<file path="src/rtl/status_flag_register.sv">
// NZCV producer: derives flags from the EXE-stage ALU result, stages them as a
// pending update for one cycle, then commits them to the architectural status.
module status_flag_register #(
  parameter int WIDTH = 32
) (
  input  logic             clk,
  input  logic             rst_n,
  input  logic             s_en,
  input  logic [1:0]       op_kind,
  input  logic [WIDTH-1:0] alu_result,
  input  logic             alu_carry,
  input  logic             a_msb,
  input  logic             b_msb,
  input  logic             stall,
  input  logic             flush,
  output logic [3:0]       status,
  output logic [3:0]       fwd_status,
  output logic             pending_valid
);

  localparam logic [1:0] OP_LOGIC = 2'b00;
  localparam logic [1:0] OP_ADD   = 2'b01;
  localparam logic [1:0] OP_SUB   = 2'b10;
  localparam logic [1:0] OP_RSVD  = 2'b11;

  logic [3:0] r_status;
  logic [3:0] r_pending;
  logic       r_pending_valid;

  logic [3:0] w_fwd;
  logic [3:0] w_flags;
  logic       w_n;
  logic       w_z;
  logic       w_c;
  logic       w_v;
  logic       w_accept;

  // Newest flag view: the staged update overrides the committed value.
  assign w_fwd = r_pending_valid ? r_pending : r_status;

  assign w_n = alu_result[WIDTH-1];
  assign w_z = (alu_result == '0);

  always_comb begin
    w_c = w_fwd[1];
    w_v = w_fwd[0];
    case (op_kind)
      OP_ADD: begin
        w_c = alu_carry;
        w_v = (a_msb == b_msb) && (alu_result[WIDTH-1] != a_msb);
      end
      OP_SUB: begin
        w_c = alu_carry;
        w_v = (a_msb != b_msb) && (alu_result[WIDTH-1] != a_msb);
      end
      default: begin
        w_c = w_fwd[1];
        w_v = w_fwd[0];
      end
    endcase
  end

  assign w_flags  = {w_n, w_z, w_c, w_v};
  assign w_accept = s_en && !stall && !flush && (op_kind != OP_RSVD) && (op_kind == OP_LOGIC || op_kind == OP_ADD || op_kind == OP_SUB);

  // Flush kills the staged update and blocks acceptance; stall only blocks acceptance.
  always_ff @(posedge clk) begin
    if (!rst_n) begin
      r_status        <= 4'b0000;
      r_pending       <= 4'b0000;
      r_pending_valid <= 1'b0;
    end else begin
      if (r_pending_valid && !flush) begin
        r_status <= r_pending;
      end
      if (w_accept) begin
        r_pending       <= w_flags;
        r_pending_valid <= 1'b1;
      end else begin
        r_pending_valid <= 1'b0;
      end
    end
  end

  assign status        = r_status;
  assign fwd_status    = w_fwd;
  assign pending_valid = r_pending_valid;

endmodule

</file>
<file path="config.mk">
export PLATFORM = ihp-sg13g2
export DESIGN_NAME = status_flag_register
export DESIGN_NICKNAME = d
export VERILOG_FILES = /design/src/rtl/status_flag_register.sv
export SDC_FILE = /design/constraint.sdc
export NUM_CORES = 1
export LEC_CHECK = 0
export ABC_AREA = 1
export BUFFER_PORTS_ARGS = -buffer_cell sg13g2_buf_1
export CORE_AREA = 18 18 81 84
export CTS_CLUSTER_SIZE = 5
export DETAILED_ROUTE_END_ITERATION = 8
export DIE_AREA = 0 0 99 102
export PLACE_DENSITY = 0.62
export SETUP_SLACK_MARGIN = 0.02
export SLEW_MARGIN = 20
export SYNTH_ARGS = -nofsm -noshare
export SYNTH_HDL_FRONTEND = slang
export SYNTH_SLANG_ARGS = --single-unit
</file>
<file path="constraint.sdc">
create_clock -name clk -period 2.5 [get_ports clk]
set_input_delay 0.75 -clock clk [delete_from_list [all_inputs] [get_ports clk]]
set_output_delay 0.75 -clock clk [all_outputs]
set_load 0.005 [all_outputs]
</file>
* After elaboration in Yosys (flattened, before gate mapping)
Cells that the tools add are included.
Operators by class: equality and inequality tests 6, multiplexer cells 4, reduce and logical (&&, ||, !) cells 14
Operators with widths (count):
- 32-bit logical NOT | 1
- 1-bit logical AND | 7
- 4-bit 2-to-1 mux | 1
- 2-bit by 1-bit equality test with 1-bit output, second input constant | 1
- 2-bit equality test, second input constant | 1
- 1-bit logical NOT | 2
- 2-bit logical NOT | 1
- 1-bit logical OR | 2
- 1-bit 2-to-1 mux | 2
- 1-bit != test | 2
- 2-bit != test, second input constant | 1
- 1-bit one-hot mux with 2 select lines | 1
- 2-bit OR reduction | 1
- 1-bit equality test | 1
Storage, ports and cells: output and inout bits 9, input bits 42, bits in registers 9, word-level logic and storage cells 27

* Depth between registers and ports, before layout
Gate-level depths: netlist of run 1.
word-level depth 6, depth in mapped cells 8, depth with buffers taken out 8

* Worst setup path before layout of run 1
No wires, ideal clock.
path type input to register, start in flush, end reg r_pending[2], cell stages on the path 7, arrival 1184 ps, required time 2381 ps, path buffers 0, setup time 119 ps, slack 1197 ps, path through inv_4 nand3_1 nor2_2 nand3_1 nor2_1 nor2b_1 nor2_1
Between the ends: word-level cells in the longest chain between the ends 4
RTL lines:
- start, declared | RTL line 15 | input logic flush,
- 1-bit logical NOT | RTL line 64 | assign w_accept = s_en && !stall && !flush && (op_kind != OP_RSVD) && (op_kind == OP_LOGIC || op_kind == OP_AD ...
- 1-bit logical AND (3 in series) | RTL line 64
- end signal, assigned | RTL line 77 | r_pending <= w_flags;
- end, declared | RTL line 27 | logic [3:0] r_pending;
No other way between the ends. A chain may end at the register's enable or synchronous reset.

* Worst setup path after layout of run 1
start reg r_pending_valid, in the netlist pending_valid, end out fwd_status[0]
Between the ends: word-level cells in the longest chain between the ends 1
RTL lines:
- start, declared | RTL line 28 | logic r_pending_valid;
- start signal, assigned | RTL line 71 | r_pending_valid <= 1'b0;
- start signal, assigned | RTL line 78 | r_pending_valid <= 1'b1;
- start signal, assigned | RTL line 80 | r_pending_valid <= 1'b0;
- 4-bit 2-to-1 mux | RTL line 39 | assign w_fwd = r_pending_valid ? r_pending : r_status;
- end, declared | RTL line 17 | output logic [3:0] fwd_status,
No other way between the ends.

==> flow_summary.toml, run 1 <==
[run_status]
status = "complete, no violations"

[clocking]
postCtsSetupBuffers = 0
cts_tree = "built"
cts_root_buffer = "buf_2"
htreeDepth = 1
clk_latency_ns = 0.16
clock_path_buffers = 2
clkTransAtPathRegs_ns = 0.05
hold_buffers = 0
clock_sinks = 9
numCtsBuffers = 3
cts_resized = 0

[placement]
place_congestion = 0.590
dp_worst_setup_slack_ns = 1.02
io_buffers = 50
hpwl_um = 2520
dp_cells = 150

[route]
ant_nets = 0
drt_iter0_drc = 26
drc = 0
dr_total_vias = 692
wl_um = 2750
routedWlPerCell_um = 17.8
drtPass1Iterations = 3
routed_via_density = 4.49

[timing]
max_freq_mhz = 651
worst_pin_slew_ns = 0.160
slew_violations = 0
totalNegativeSetupSlack_ns = 0
finalSetupViolCount = 0
hold_viol_final = 0
min_period_ns = 1.54
fin_worst_skew_ns = 0.00421
fanout_violations = 0
worst_slack_ns = 0.965
finalCritPeriodShare = 0.614
slew_headroom = 0.936
grt_setup_unrepaired = "no"

[die]
tap_cells = 0
core_area_sq_um = 4010
rows = 17
die_x_um = 99
start_util = 0.279
pin_count = 51
fp.dieArea_sq_um = 10100
die_h_um = 102

[cells_and_area]
multi_input_area_sq_um = 588
seqCellArea_sq_um = 441
diodes = 0
layoutNonFillerInstCount = 154
layout.cells.most_common_list = "51 x buf_1, 19 x nor2_1, 16 x nand2_1"
final_common_cell = "buf_1"
drive_above_1_share = 0.0584
num-fill-cells = 269
area_growth_pct = 39.9
nets = 197

[pwr]
power_density_nw_per_um2 = 187
switchingPower_mw = 0.0511
max-vdd-ir-drop_mv = 4.58
p_int_mw = 0.240
leakagePower_nw = 157
swShare = 0.175
pwr-share-comb = 0.126
power_frac_seq = 0.682
p_clk_frac = 0.192

[setup_path]
slowest_delay_ns = 0.20
cp_common_cell = "buf_1"
cp_max_fo = 8
critPathTopFamily = "buffers and inverters"
crit_arrival_ns = 0.79
worst-path-buf-inv = 2
slowest_stage = "dfrbpq_1"
ff2ff_setup_slack_ns = 1.62
worst_ep_required_time_ns = 1.75
critPathCaptureType = "output port"
crit_chain = "buf_1 > nand2_1 > o21ai_1 > buf_1"
rr_endpoint = "r_pending[0]"
path_class = "flop to output port"
rr_worst_depth = 7
critPathLaunchType = "flop"
r2r_start = "pending_valid"

[global_route]
antenna_found_initial = 0
grt_pass1_vias = 780
grt_pass1_wl_um = 4490
grt.total_usage = 0.0402
grt-ovfl-total = 0
grt_max_degree = 9

[min_path]
whs_endpoint = "status[0]"
hold_class = "flop to flop"
hold_depth = 2
hp-start = "status[0]"

[logic_synthesis]
ys_seq_area_frac = 0.394
syn_inst = 92
netlist_area_sq_um = 1120
synth.distinct_cells = 17
ys_seq_elements = 9
ys_warn_count = 1
avgSynthCellArea_sq_um = 12.1

[flow_run]
max_cap_violations = 0
==> worst min-delay path: cells and delay by family, from the launching register on <==
family / cells / cell delay [ns]
flip-flops: 1 / 0.18
buffers and inverters: 1 / 0.04
AO/OA/AOI/OAI: 1 / 0.05
==> stage by stage <==
stage / power [mW] / hold slack [ns] / utilization / instance area [sq um]
2_1_floorplan: 0.219 / 0.288 / - / 1180
3_3_place_gp: 0.238 / 0.291 / 0.382 / 1530
3_5_place_dp: 0.239 / 0.293 / 0.382 / 1530
4_1_cts: 0.295 / 0.309 / 0.390 / 1560
5_1_grt: 0.309 / 0.335 / 0.390 / 1560
6_report: 0.292 / 0.307 / 0.390 / 1560
==> registers in the layout (all words and copies together), names as in the netlist <==
register       count
pending_valid      1
r_pending          4
status             4
==> Yosys cell counts <==
master     n  area [sq um]
nor2_2     2          21.8
a21oi_1    8          72.6
nand2_1   16           116
nand2b_1   1          9.07
nand3_1    7          63.5
inv_4      1          10.9
inv_1      9          49.0
dfrbpq_1   9           441
nand2_2    2          21.8
nor2b_1    2          18.1
tiehi      1          7.26
o21ai_1   10          90.7
xor2_1     1          14.5
buf_4      1          14.5
nor2_1    19           138
nor4_1     2          21.8
inv_2      1          7.26
==> worst max path at each step <==
| stage | start | to | cells past startpoint |
|---|---|---|---|
| 4_1_cts | pending_valid | fwd_status[0] | 4 |
| 2_1_floorplan | flush | r_pending[2] | 7 |
| 5_1_grt | pending_valid | fwd_status[0] | 4 |
| 6_report | pending_valid | fwd_status[0] | 4 |
| 3_3_place_gp | op_kind[1] | r_pending[2] | 8 |
| 3_5_place_dp | op_kind[1] | r_pending[2] | 8 |
==> cells by family (layout without fill, tap and decap cells) <==
logic type                count (synthesis)  in the layout  synth area share
buffers and inverters                    12             66            0.0731
DFF                                       9              9             0.394
and+or+nand+nor                          51             51             0.367
xor gates and xnor gates                  1              1            0.0130
other                                     1              9           0.00649
AOI/OAI and AO/OA                        18             18             0.146
==> area by class of cell <==
cell class	count	area share
Multi-Input combinational cell	70	0.376
Sequential cell	9	0.282
Timing Repair Buffer	51	0.237
Inverter	11	0.0429
Tie cell	9	0.0418
Clock buffer	3	0.0174
Clock inverter	1	0.00348
==> metal layers <==
metal | wire (um) | GRT usage
Metal2 | 1140 | 0.0827
Metal3 | 1600 | 0.0777
Metal4 | 13 | 0
Metal5 | 0 | 0
==> power by group through the flow <==
| stage | Clock, mW | Combinational, mW | Sequential, mW |
|---|---|---|---|
| floorplan | 0 | 0.0166 | 0.202 |
| global placement | 0 | 0.0359 | 0.202 |
| detailed placement | 0 | 0.0368 | 0.202 |
| CTS | 0.0592 | 0.0368 | 0.199 |
| global route | 0.0679 | 0.0422 | 0.199 |
| finish | 0.0560 | 0.0367 | 0.199 |
Power figures use the tool's default switching activity.
==> run 2, diff against run 1 <==
--- a/config.mk
+++ b/config.mk
@@ -11,7 +11,7 @@
 export CTS_CLUSTER_SIZE = 5
 export DETAILED_ROUTE_END_ITERATION = 8
 export DIE_AREA = 0 0 99 102
-export PLACE_DENSITY = 0.62
+export PLACE_DENSITY = 0.64
 export SETUP_SLACK_MARGIN = 0.02
 export SLEW_MARGIN = 20
 export SYNTH_ARGS = -nofsm -noshare
==> constraint.sdc (replaced) <==
create_clock -name clk -period 1.4 [get_ports clk]
set_input_delay 0.42 -clock clk [delete_from_list [all_inputs] [get_ports clk]]
set_output_delay 0.42 -clock clk [all_outputs]
set_load 0.005 [all_outputs]
==> run 2 against run 1 <==
Net effect: largest power group unchanged; clock skew down 0.0012 ns; register-to-register slack got worse by 1.1 ns; total power rose by 79%; critical path depth unchanged; non-clock buffer count stayed put; sequential share of layout area did not move; first-iteration DRC count increased by 12%; worst hold slack better by 0.0040 ns; combinational power up 83%; clock power rose by 78%; count of clock-buffer cells in the layout unchanged; largest cell class unchanged; final cell count is the same.
==> flow_summary.toml, run 2 (synthesized netlist as in run 1, its figures left out) <==
[setup_path]
crit_arrival_ns = 0.80
cp_common_cell = "buf_1"
critPathCaptureType = "output port"
critPathLaunchType = "flop"
worst_ep_required_time_ns = 0.98
slowest_stage = "dfrbpq_1"
slowest_delay_ns = 0.20
cp_max_fo = 8
worst-path-buf-inv = 2
path_class = "flop to output port"
critPathTopFamily = "buffers and inverters"
crit_chain = "buf_1 > nand2_1 > o21ai_1 > buf_1"

[route]
wl_um = 2990
route.metal3.wl_um = 1560
dr_total_vias = 724
wl_metal4_um = 41
drt_iter0_drc = 29
drc = 0
wl_metal2_um = 1390
ant_nets = 0
routedWlPerCell_um = 19.4
routed_via_density = 4.70
drtPass1Iterations = 4

[die]
fp.dieArea_sq_um = 10100
tap_cells = 0
core_area_sq_um = 4010
rows = 17
start_util = 0.279
die_x_um = 99
die_h_um = 102
pin_count = 51

[cells_and_area]
final_common_cell = "buf_1"
nets = 197
num-fill-cells = 284
design_area_sq_um = 1560
layoutNonFillerInstCount = 154
layout.cells.most_common_list = "51 x buf_1, 19 x nor2_1, 16 x nand2_1"
drive_above_1_share = 0.0584
area_growth_pct = 39.9
diodes = 0

[timing]
worst_pin_slew_ns = 0.164
slew_headroom = 0.934
fin_worst_skew_ns = 0.00303
max_freq_mhz = 822
finalCritPeriodShare = 0.869
grt_setup_unrepaired = "no"
totalNegativeSetupSlack_ns = 0
min_period_ns = 1.22
hold_viol_final = 0
fanout_violations = 0
slew_violations = 0
finalSetupViolCount = 0

[run_status]
status = "complete, no violations"

[min_path]
hold_class = "flop to flop"

[placement]
io_buffers = 50
placed_area_sq_um = 1530
hpwl_um = 2730
dp_cells = 150
place_congestion = 0.581

[pwr]
power_density_nw_per_um2 = 334
leakagePower_nw = 154
max-vdd-ir-drop_mv = 3.13

[global_route]
grt.total_usage = 0.0435
grt-ovfl-total = 0
grt_pass1_wl_um = 4700
antenna_found_initial = 0
grt_pass1_vias = 782
grt_max_degree = 9

[clocking]
clock_sinks = 9
htreeDepth = 1
clkTransAtPathRegs_ns = 0.05
clk_latency_ns = 0.16
cts_root_buffer = "buf_2"
numCtsBuffers = 3
hold_buffers = 0
cts_tree = "built"
cts_resized = 0
clock_path_buffers = 2
postCtsSetupBuffers = 0

[flow_run]
max_cap_violations = 0
run 2: per-layer routing:
metal	GRT usage	share of wire	vias up
Metal1	-	-	419
Metal2	0.102	0.47	288
Metal3	0.0743	0.52	17
Metal4	0	0.014	0
Metal5	0	0	-
run 2: tightest hold or removal path: stages, from the launching register on:
cell and delay [ns]:
dfrbpq_1 0.18, inv_1 0.05, a21oi_1 0.05
run 2: stage by stage:
step            util  hold slack [ns]  setup slack (ns)  power (mW)
2_1_floorplan      -            0.288             0.427       0.390
3_3_place_gp   0.382            0.290             0.288       0.426
3_5_place_dp   0.382            0.301             0.266       0.429
4_1_cts        0.390            0.317             0.171       0.527
5_1_grt        0.390            0.345            0.0938       0.550
6_report       0.390            0.311             0.183       0.522
run 2: area by class of cell:
| type | instances | area, sq um | share of cell area |
|---|---|---|---|
| multi-input combinational | 70 | 588 | 0.376 |
| tie | 9 | 65.3 | 0.0418 |
| timing repair buffer | 51 | 370 | 0.237 |
| clock buffer | 3 | 27.2 | 0.0174 |
| inverter | 11 | 67.1 | 0.0429 |
| clock inverter | 1 | 5.44 | 0.00348 |
| sequential | 9 | 441 | 0.282 |
run 2: final timing paths:
kind	from	endpoint	slack, ns	cells after the start
setup / recovery	pending_valid	fwd_status[1]	0.18	4
hold / removal	status[2]	status[2]	0.31	2
setup reg to reg	pending_valid	r_pending[0]	0.51	7
hold reg to reg	status[2]	status[2]	0.31	2
run 2: power by group:
part	switching [mW]	internal, mW
registers	0.00225	0.353
logic	0.0354	0.0316
clock network	0.0550	0.0447
total	0.0926	0.430
